[config.mk]
export PLATFORM = asap7
export DESIGN_NAME = cla_slice_sequencer
export DESIGN_NICKNAME = d
export VERILOG_FILES = /design/src/rtl/cla_slice_sequencer.sv
export SDC_FILE = /design/constraint.sdc
export NUM_CORES = 1
export LEC_CHECK = 0
export BUFFER_PORTS_ARGS = -buffer_cell BUFx2_ASAP7_75t_R
export CAP_MARGIN = 5
export CORE_ASPECT_RATIO = 1.25
export CORE_MARGIN = 2
export CORE_UTILIZATION = 60
export CORNER = BC
export DETAILED_ROUTE_END_ITERATION = 8
export GPL_ROUTABILITY_DRIVEN = 1
export GPL_TIMING_DRIVEN = 0
export HOLD_SLACK_MARGIN = 2.0
export MAX_ROUTING_LAYER = M5
export PLACE_DENSITY_LB_ADDON = 0.08
export SLEW_MARGIN = 5
export SYNTH_ARGS = -nofsm -noshare
export SYNTH_HDL_FRONTEND = slang
export SYNTH_SLANG_ARGS = --single-unit
[constraint.sdc]
# times in ps, capacitances in fF
create_clock -name clk -period 330 [get_ports clk]
set_input_delay 33 -clock clk [delete_from_list [all_inputs] [get_ports clk]]
set_output_delay 33 -clock clk [all_outputs]
set_load 5 [all_outputs]
[src/rtl/cla_slice_sequencer.sv]
// -----------------------------------------------------------------------------
// cla_slice_sequencer
//
// Multi-cycle wide adder. A single 4-bit carry-lookahead slice is stepped over
// a WIDTH-bit operand pair, least-significant nibble first, one nibble per
// clock. Valid/ready handshakes sit on both the operand and the result side.
//
// Parameters:
//   WIDTH      operand/sum width; a multiple of 4 and >= 4 (NSLICE = WIDTH/4)
//
// Ports:
//   clk        rising-edge clock
//   rst_n      synchronous active-low reset
//   in_valid   operand pair presented
//   in_ready   block can accept operands (IDLE)
//   a, b, cin  operands and carry into bit 0, sampled only at the accept edge
//   busy       slice processing in progress (RUN)
//   out_valid  result available (DONE)
//   out_ready  consumer accepts result
//   sum        (a + b + cin) mod 2^WIDTH, valid while out_valid=1
//   cout       carry out of bit WIDTH-1
//   ovf        signed overflow of the final nibble (only with CLA_SEQ_OVF_EN)
//
// Optional feature macro: CLA_SEQ_OVF_EN adds the ovf port and its register.
// -----------------------------------------------------------------------------
module cla_slice_sequencer #(
   parameter int WIDTH = 32
) (
   input  logic             clk,
   input  logic             rst_n,
   input  logic             in_valid,
   output logic             in_ready,
   input  logic [WIDTH-1:0] a,
   input  logic [WIDTH-1:0] b,
   input  logic             cin,
   output logic             busy,
   output logic             out_valid,
   input  logic             out_ready,
   output logic [WIDTH-1:0] sum,
   output logic             cout
`ifdef CLA_SEQ_OVF_EN
   ,
   output logic             ovf
`endif
);

   localparam int NSLICE = WIDTH / 4;
   localparam int KW     = $clog2(NSLICE + 1);
   localparam logic [KW-1:0] KLAST = KW'(NSLICE - 1);

   typedef enum logic [1:0] {
      IDLE = 2'd0,
      RUN  = 2'd1,
      DONE = 2'd2
   } state_t;

   state_t           state_q;
   logic [KW-1:0]    k_q;
   logic             cr_q;
   logic [WIDTH-1:0] a_q;
   logic [WIDTH-1:0] b_q;
   logic [WIDTH-1:0] sum_q;
   logic [WIDTH-1:0] sum_d;
   logic             cout_q;
   logic             out_valid_q;
   logic             busy_q;
   logic             in_ready_q;
`ifdef CLA_SEQ_OVF_EN
   logic             ovf_q;
`endif

   // Lookahead slice. The operand registers are shifted right by one nibble
   // per RUN cycle, so the active nibble is always at bits [3:0].
   logic [3:0] p;
   logic [3:0] g;
   logic [3:0] s;
   logic       c0, c1, c2, c3;

   always_comb begin
      p  = a_q[3:0] ^ b_q[3:0];
      g  = a_q[3:0] & b_q[3:0];
      // Carries are fully expanded in (p, g, cr) rather than chained.
      c0 = g[0] | (p[0] & cr_q);
      c1 = g[1] | (p[1] & g[0]) | (p[1] & p[0] & cr_q);
      c2 = g[2] | (p[2] & g[1]) | (p[2] & p[1] & g[0])
                | (p[2] & p[1] & p[0] & cr_q);
      c3 = g[3] | (p[3] & g[2]) | (p[3] & p[2] & g[1])
                | (p[3] & p[2] & p[1] & g[0])
                | (p[3] & p[2] & p[1] & p[0] & cr_q);
      s  = p ^ {c2, c1, c0, cr_q};
   end

   // Drop the slice result into nibble k; higher nibbles keep stale data.
   always_comb begin
      sum_d = sum_q;
      for (int i = 0; i < NSLICE; i++) begin
         if (k_q == KW'(i)) begin
            sum_d[4*i +: 4] = s;
         end
      end
   end

   always_ff @(posedge clk) begin
      if (!rst_n) begin
         state_q     <= IDLE;
         k_q         <= '0;
         cr_q        <= 1'b0;
         sum_q       <= '0;
         cout_q      <= 1'b0;
         out_valid_q <= 1'b0;
         busy_q      <= 1'b0;
         // in_ready rises on the first edge after reset is released.
         in_ready_q  <= 1'b0;
`ifdef CLA_SEQ_OVF_EN
         ovf_q       <= 1'b0;
`endif
      end else begin
         case (state_q)
            IDLE: begin
               in_ready_q <= 1'b1;
               if (in_valid && in_ready_q) begin
                  a_q        <= a;
                  b_q        <= b;
                  cr_q       <= cin;
                  k_q        <= '0;
                  busy_q     <= 1'b1;
                  in_ready_q <= 1'b0;
                  state_q    <= RUN;
               end
            end
            RUN: begin
               sum_q <= sum_d;
               cr_q  <= c3;
               a_q   <= a_q >> 4;
               b_q   <= b_q >> 4;
               if (k_q == KLAST) begin
                  cout_q      <= c3;
`ifdef CLA_SEQ_OVF_EN
                  ovf_q       <= c3 ^ c2;
`endif
                  busy_q      <= 1'b0;
                  out_valid_q <= 1'b1;
                  state_q     <= DONE;
               end else begin
                  k_q <= k_q + 1'b1;
               end
            end
            DONE: begin
               // in_ready stays low here, so an in_valid coinciding with
               // out_ready is only taken in the following IDLE cycle.
               if (out_ready) begin
                  out_valid_q <= 1'b0;
                  in_ready_q  <= 1'b1;
                  state_q     <= IDLE;
               end
            end
            default: begin
               state_q <= IDLE;
            end
         endcase
      end
   end

   assign in_ready  = in_ready_q;
   assign busy      = busy_q;
   assign out_valid = out_valid_q;
   assign sum       = sum_q;
   assign cout      = cout_q;
`ifdef CLA_SEQ_OVF_EN
   assign ovf       = ovf_q;
`endif

endmodule
==> results of run 1 <==
==> per-stage QoR <==
stage	hold slack [ps]	power (µW)	area, µm²
3_3_place_gp	35.1	995	79.3
4_1_cts	8.21	1250	81.5
5_1_grt	7.11	1280	81.5
3_5_place_dp	35.4	1000	79.3
2_1_floorplan	34.3	936	69.2
6_report	8.42	1240	81.5
==> worst paths after layout <==
kind	from	endpoint
worst min-delay path	b[29]	b_q[29]
worst max register to register	a_q[0]	sum[1]
worst min register to register	b_q[22]	b_q[22]
worst max-delay path	a_q[0]	sum[1]
==> cell usage in the layout, fill, tap and decap left out, drive strengths merged, types with 3 or more instances in the layout <==
cell type    n
BUF        168
AO32         8
OA211       93
OR3          5
NAND2       91
DFFHQN     107
OR4          3
OR5          3
OA21         5
AO21         7
AOI21       59
AND3         4
INV         58
XNOR2        3
==> per-layer routing <==
| metal | GRT usage | wire [µm] |
|---|---|---|
| M3 | 0.167 | 721 |
| M7 | - | 0 |
| M6 | - | 0 |
| M4 | 0.0288 | 130 |
| M2 | 0.148 | 458 |
| M5 | 0.0410 | 103 |
==> power groups by stage <==
stage	sequential (µW)	combinational (µW)	clock [µW]
after floorplan	705	231	0
after global placement	712	283	0
after detailed placement	713	288	0
after CTS	693	291	263
after global routing	698	305	276
final	693	290	261
==> logic make-up (layout without fill, tap and decap cells) <==
| family | after synthesis | count (layout) |
|---|---|---|
| fa+ha+maj | 4 | 4 |
| compound gates | 174 | 174 |
| flops | 107 | 107 |
| buf+inv | 99 | 226 |
| simple gates | 114 | 114 |
| xor+xnor | 4 | 4 |
==> area by class of cell <==
class                      count  area, µm²
buffer                        42       3.76
clock buffer                  14       1.53
clock inverter                 1     0.0729
fill                         618       28.9
inverter                      57       2.58
multi-input combinational    296       31.6
sequential                   107       31.2
tap                           86       2.51
timing repair buffer         112       8.16
==> worst max-delay path: cells and delay by family (launching register included) <==
family	cells	cell delay, ps
adders and majority gates	2	142
buffers and inverters	1	13
DFF	1	44
AOI/OAI and AO/OA	1	39
==> flip-flops by register name, summed over array words and instances (netlist names) <==
| name | flops |
|---|---|
| a_q | 32 |
| b_q | 32 |
| sum | 32 |
| k_q | 4 |
| state_q | 2 |
| busy | 1 |
| cout | 1 |
| cr_q | 1 |
| in_ready | 1 |
| out_valid | 1 |
==> out/qor_table.md, run 1 <==
| Item | Value | Unit |
|---|---|---|
| Worst path slowest cell | FAx1 | - |
| Yosys top cell area share | 0.451 | - |
| Post-synthesis instance area | 69.2 | µm² |
| Clock root cell | BUFx4 | - |
| Internal Dissipation | 870 | µW |
| I/O pin count | 105 | - |
| Non-filler cells, final | 715 | - |
| Number of different library cells in the post-synthesis netlist | 31 | - |
| Detailed-route DRC error count | 0 | - |
| Clock buffer count from CTS | 9 | - |
| Min Tclk post-route | 247 | ps |
| Worst R2R Setup Slack | 83 | ps |
| Proportion of power drawn by combinational gates | 0.233 | - |
| Worst-path clk slew | 21 | ps |
| Remaining global-route overflow | 0 | - |
| # Max-Cap Violations | 0 | - |
| Setup bufs post-CTS | 0 | - |
| Worst-Skew Late Latency | 49 | ps |
| Initial standard-cell utilization of the core | 0.627 | - |
| Power share of the sequential group | 0.557 | - |
| Power density normalized to cell area | 15,300 | nW/µm² |
| Hold Path Stages | 3 | - |
| Synth warn | 1 | - |
| Ratio of cells with drive above 1 in the final layout | 0.452 | - |
| Tightest Hold Check Type | primary input to flip-flop | - |
| Core Region | 110 | µm² |
| Top-count cell post-synth | DFFHQNx1 | - |
| Worst-path cell chain | INVx1 > FAx1 > FAx1 > OA211x2 | - |
| Initial detailed-routing violation count | 106 | - |
| Post-Synthesis Net Count | 573 | - |
| Proportion of synthesized chip area in sequential cells | 0.451 | - |
| Switching power summed over all nets | 375 | µW |
| Core Rows | 43 | - |
| Synthesized netlist cell count | 502 | - |
| Complex-gate fraction of the synthesized area | 0.290 | - |
| Worst slew slack as a fraction of its limit | 0.543 | - |
| Arrival time at the worst endpoint | 287 | ps |
| Slew at the pin closest to its max-slew limit | 146 | ps |
| Routed length per placed instance | 1.98 | µm |
| Post-Syn Area per Cell | 0.138 | µm² |
| Synthesis-to-layout area growth | 17.7 | % |
| Half-perimeter wire length of the detailed placement result | 1110 | µm |
| Leading area contributor after synthesis | DFFHQNx1 | - |
| Detailed-router iteration count before antenna repair | 4 | - |
| Main synth FF type | DFFHQNx1 | - |
| Total Wirelength | 1410 | µm |
| Max clock buf depth | 2 | - |
| Antenna fix cells | 0 | - |
| Clock tree skew after final layout | 3.65 | ps |
| Leakage dissipation | 0.0514 | µW |
| Setup violators final | 0 | - |
| Remaining number of nets flagged by the antenna check after routing | 0 | - |
| Post-synthesis sequential element count | 107 | - |
| Worst Reg-to-Reg Cells | 4 | - |
| Final core utilization | 0.738 | - |
| Longest individual stage delay on the worst path | 112 | ps |
| First-pass GRT wire length | 2270 | µm |
| Number of placed cells counting well taps | 692 | - |
| Total global-route track usage | 0.103 | - |
| Total clock sinks | 107 | - |
| Period Utilization, post-route | 0.749 | - |
| Number of gates resized after cts | 0 | - |
| Setup repair after global routing missed its margin | no | - |
| Final Wtd Congestion | 0.586 | - |
| Floorplan die area | 218 | µm² |
| Number of slew-limit violations in the final report | 0 | - |
| Net switching fraction of the power | 0.301 | - |
| Endpoint class of the critical path | flip-flop | - |
| Endpoint required time on the critical path | 370 | ps |
| Setup TNS | 0 | ps |
| Vias | 4,857 | - |
| Top cells by area in the synthesized netlist | DFFHQNx1 45%, OA211x2 16%, NAND2x1 11%, AOI21x1 9.9%, INVx1 3.5% | - |
| Count of port buffers added during placement | 104 | - |
| Critical path startpoint category | flip-flop | - |
| Result of the run | finished, final reports clean | - |
| H-tree lvl count | 3 | - |
| Largest family of logic cells by synthesized area | compound AO/OA/AOI/OAI gates | - |
| Top cell types by occurrence after synthesis | 107 x DFFHQNx1, 93 x OA211x2, 90 x NAND2x1 | - |
| Clock tree from TritonCTS | built | - |
| Most frequent cell on the critical path | FAx1 | - |
| Fraction of synthesized cell area in xor and xnor cells | 0.00927 | - |
| Chip Width | 13.6 | µm |
| Hold-fix buffers, CTS | 8 | - |
| Setup WS post-layout | 83.0 | ps |
| Clock power share | 0.210 | - |
| Fmax | 4050 | MHz |
| Place WS | 75.9 | ps |
| Via density per instance | 6.79 | - |
| Share of synthesized cell area in full adder, half adder and majority cells | 0.00969 | - |
| Hold violation count in the final report | 0 | - |
| Post-synthesis async set-or-reset flop share | 0 | - |
| Startpoint-to-endpoint class of the critical path | flip-flop to flip-flop | - |
| Number of global-route vias before repair | 4,846 | - |
| Number of nets at the end of the flow | 696 | - |
| Max IR drop VDD | 6.09 | mV |
| Crit-path max FO | 8 | - |
| Die Y | 16.0 | µm |
| Largest net degree at the start of global routing | 16 | - |
| Simple-gate area share of the yosys netlist | 0.148 | - |
Note: power is estimated with default switching activity, not from simulation.
==> run 2: changes to the inputs <==
--- a/config.mk
+++ b/config.mk
@@ -5,11 +5,12 @@
 export SDC_FILE = /design/constraint.sdc
 export NUM_CORES = 1
 export LEC_CHECK = 0
+export ABC_AREA = 1
 export BUFFER_PORTS_ARGS = -buffer_cell BUFx2_ASAP7_75t_R
 export CAP_MARGIN = 5
 export CORE_ASPECT_RATIO = 1.25
 export CORE_MARGIN = 2
-export CORE_UTILIZATION = 60
+export CORE_UTILIZATION = 56
 export CORNER = BC
 export DETAILED_ROUTE_END_ITERATION = 8
 export GPL_ROUTABILITY_DRIVEN = 1
==> constraint.sdc (replaced) <==
# times in ps, capacitances in fF
create_clock -name clk -period 247 [get_ports clk]
set_input_delay 24.7 -clock clk [delete_from_list [all_inputs] [get_ports clk]]
set_output_delay 24.7 -clock clk [all_outputs]
set_load 5 [all_outputs]
==> out/qor_table.md, run 2 <==
| Item | Value | Unit |
|---|---|---|
| Endpoint class of the critical path | flip-flop | - |
| Net switching fraction of the power | 0.320 | - |
| Longest individual stage delay on the worst path | 55 | ps |
| Clock root cell | BUFx4 | - |
| Proportion of power drawn by combinational gates | 0.272 | - |
| Critical path startpoint category | flip-flop | - |
| Synthesis-to-layout area growth | 19.0 | % |
| Total Wirelength | 1530 | µm |
| Post-Syn Area per Cell | 0.127 | µm² |
| Clock buffer count from CTS | 9 | - |
| # Max-Cap Violations | 0 | - |
| Max IR drop VDD | 8.23 | mV |
| Worst-path clk slew | 22 | ps |
| Hold violation count in the final report | 0 | - |
| Initial detailed-routing violation count | 104 | - |
| Worst slew slack as a fraction of its limit | 0.777 | - |
| Setup TNS | 0 | ps |
| Hold slack | 7.64 | ps |
| First-pass GRT wire length | 2460 | µm |
| Post-synthesis async set-or-reset flop share | 0 | - |
| Post-synthesis sequential element count | 107 | - |
| Period Utilization, post-route | 0.889 | - |
| Result of the run | finished, final reports clean | - |
| Worst path slowest cell | FAx1 | - |
| Setup violators final | 0 | - |
| Power density normalized to cell area | 21,400 | nW/µm² |
| Non-filler cells, final | 812 | - |
| Number of nets at the end of the flow | 786 | - |
| Detailed-route DRC error count | 0 | - |
| Count of port buffers added during placement | 104 | - |
| Core Region | 127 | µm² |
| Total clock sinks | 107 | - |
| Yosys top cell area share | 0.423 | - |
| Number of global-route vias before repair | 5,301 | - |
| Clock power share | 0.236 | - |
| Layout fillers | 727 | - |
| Top cells by area in the synthesized netlist | DFFHQNx1 42%, AOI21x1 12%, AO21x1 9.0%, NOR2x1 8.5%, AND3x1 6.4% | - |
| Most frequent cells in the layout | 150 x BUFx2, 107 x DFFHQNx1, 77 x AOI21x1 | - |
| Fmax | 4550 | MHz |
| Routed length per placed instance | 1.89 | µm |
| Top-count cell post-synth | DFFHQNx1 | - |
| I/O pin count | 105 | - |
| Floorplan die area | 240 | µm² |
| Endpoint required time on the critical path | 289 | ps |
| Worst-Skew Late Latency | 50 | ps |
| Pwr Total | 1880 | µW |
| Min Tclk post-route | 220 | ps |
| Number of placed cells counting well taps | 775 | - |
| Worst-path cell chain | INVx1 > FAx1 > FAx1 > INVx1 > AOI21x1 > OA21x2 | - |
| Proportion of synthesized chip area in sequential cells | 0.423 | - |
| Die Y | 16.8 | µm |
| Synthesized netlist cell count | 579 | - |
| Leading area contributor after synthesis | DFFHQNx1 | - |
| Max clock buf depth | 2 | - |
| Main synth FF type | DFFHQNx1 | - |
| Power share of the sequential group | 0.492 | - |
| Remaining number of nets flagged by the antenna check after routing | 0 | - |
| Slew at the pin closest to its max-slew limit | 71.5 | ps |
| Largest net degree at the start of global routing | 17 | - |
| Half-perimeter wire length of the detailed placement result | 1270 | µm |
| Reg area | 31.2 | µm² |
| Switching power summed over all nets | 602 | µW |
| Initial standard-cell utilization of the core | 0.582 | - |
| Remaining global-route overflow | 0 | - |
| Antenna fix cells | 0 | - |
| Clock tree from TritonCTS | built | - |
| Chip Width | 14.3 | µm |
| Arrival time at the worst endpoint | 262 | ps |
| Tightest Hold Check Type | primary input to flip-flop | - |
| H-tree lvl count | 3 | - |
| Total global-route track usage | 0.101 | - |
| Detailed-router iteration count before antenna repair | 3 | - |
| Internal Dissipation | 1280 | µW |
| Most common cell after layout, fill and taps aside | BUFx2 | - |
| Number of slew-limit violations in the final report | 0 | - |
| Setup repair after global routing missed its margin | no | - |
| Vias | 5,209 | - |
| Leakage dissipation | 0.0521 | µW |
| Number of different library cells in the post-synthesis netlist | 28 | - |
| Clock tree skew after final layout | 3.55 | ps |
| Post-synthesis instance area | 73.8 | µm² |
| Startpoint-to-endpoint class of the critical path | flip-flop to flip-flop | - |
| Ratio of cells with drive above 1 in the final layout | 0.319 | - |
| Crit-path max FO | 6 | - |
| Top cell types by occurrence after synthesis | 107 x DFFHQNx1, 77 x AOI21x1, 76 x AO21x1 | - |
| Post-Synthesis Net Count | 650 | - |
| Multi-input gate area | 36.3 | µm² |
| Synth warn | 1 | - |
| Via density per instance | 6.42 | - |
| Final Wtd Congestion | 0.604 | - |
| Core Rows | 46 | - |
[run 2: through the flow]
step | instance area (µm²) | setup slack (ps) | utilization
2_1_floorplan | 73.8 | 45.1 | -
3_3_place_gp | 84.0 | 28.0 | 0.663
3_5_place_dp | 84.0 | 25.7 | 0.663
4_1_cts | 87.8 | 28.4 | 0.693
5_1_grt | 87.8 | 21.4 | 0.693
6_report | 87.8 | 27.4 | 0.693
[run 2: what timing repair did]
action,in CTS,in global routing
hold endpoints to repair,13,0
resized for setup,0,0
hold buffers,21,0
endpoints found under the setup margin,0,0
setup buffers,0,0
[run 2: final cells by class]
type | count | area share
buffer | 39 | 0.0350
multi-input combinational | 363 | 0.414
sequential | 107 | 0.355
clock inverter | 1 | 0.000830
clock buffer | 15 | 0.0247
timing repair buffer | 125 | 0.104
tap | 92 | 0.0305
inverter | 70 | 0.0359
[run 2: layer usage]
metal | track usage | wire length [µm] | vias up
M5 | 0.0339 | 94 | 0
M7 | - | 0 | -
M6 | - | 0 | 0
M2 | 0.142 | 530 | 2737
M3 | 0.168 | 782 | 219
M4 | 0.0350 | 127 | 73
M1 | - | - | 2180
[run 2: power by group through the flow]
stage	Clock, µW	Combinational, µW	Sequential, µW
floorplan	0	423	942
global placement	0	497	950
detailed placement	0	505	952
CTS	445	513	925
global route	464	535	932
finish	444	510	925
[run 2: path summary, 6_finish.rpt]
check / start / endpoint / depth (start not counted) / slack (ps)
setup / recovery: cr_q / sum[17] / 6 / 27
hold / removal: in_valid / busy / 4 / 8
setup reg to reg: cr_q / sum[17] / 6 / 27
hold reg to reg: b_q[13] / b_q[13] / 1 / 36
[run 2: cells by family (layout without fill, tap and decap cells)]
group	count (synthesis)	after routing	synth area share
simple gates	146	146	0.178
buf+inv	109	250	0.0844
flops	107	107	0.423
fa+ha+maj	2	2	0.00553
xor+xnor	4	4	0.00870
compound gates	211	211	0.301
[run 2: worst max-delay path: cells and delay by family, from the launching register on]
family | cells | cell delay, ps
AO/OA/AOI/OAI | 2 | 31
buffers and inverters | 2 | 51
flip-flops | 1 | 42
adder cells (fa/ha/maj) | 2 | 84
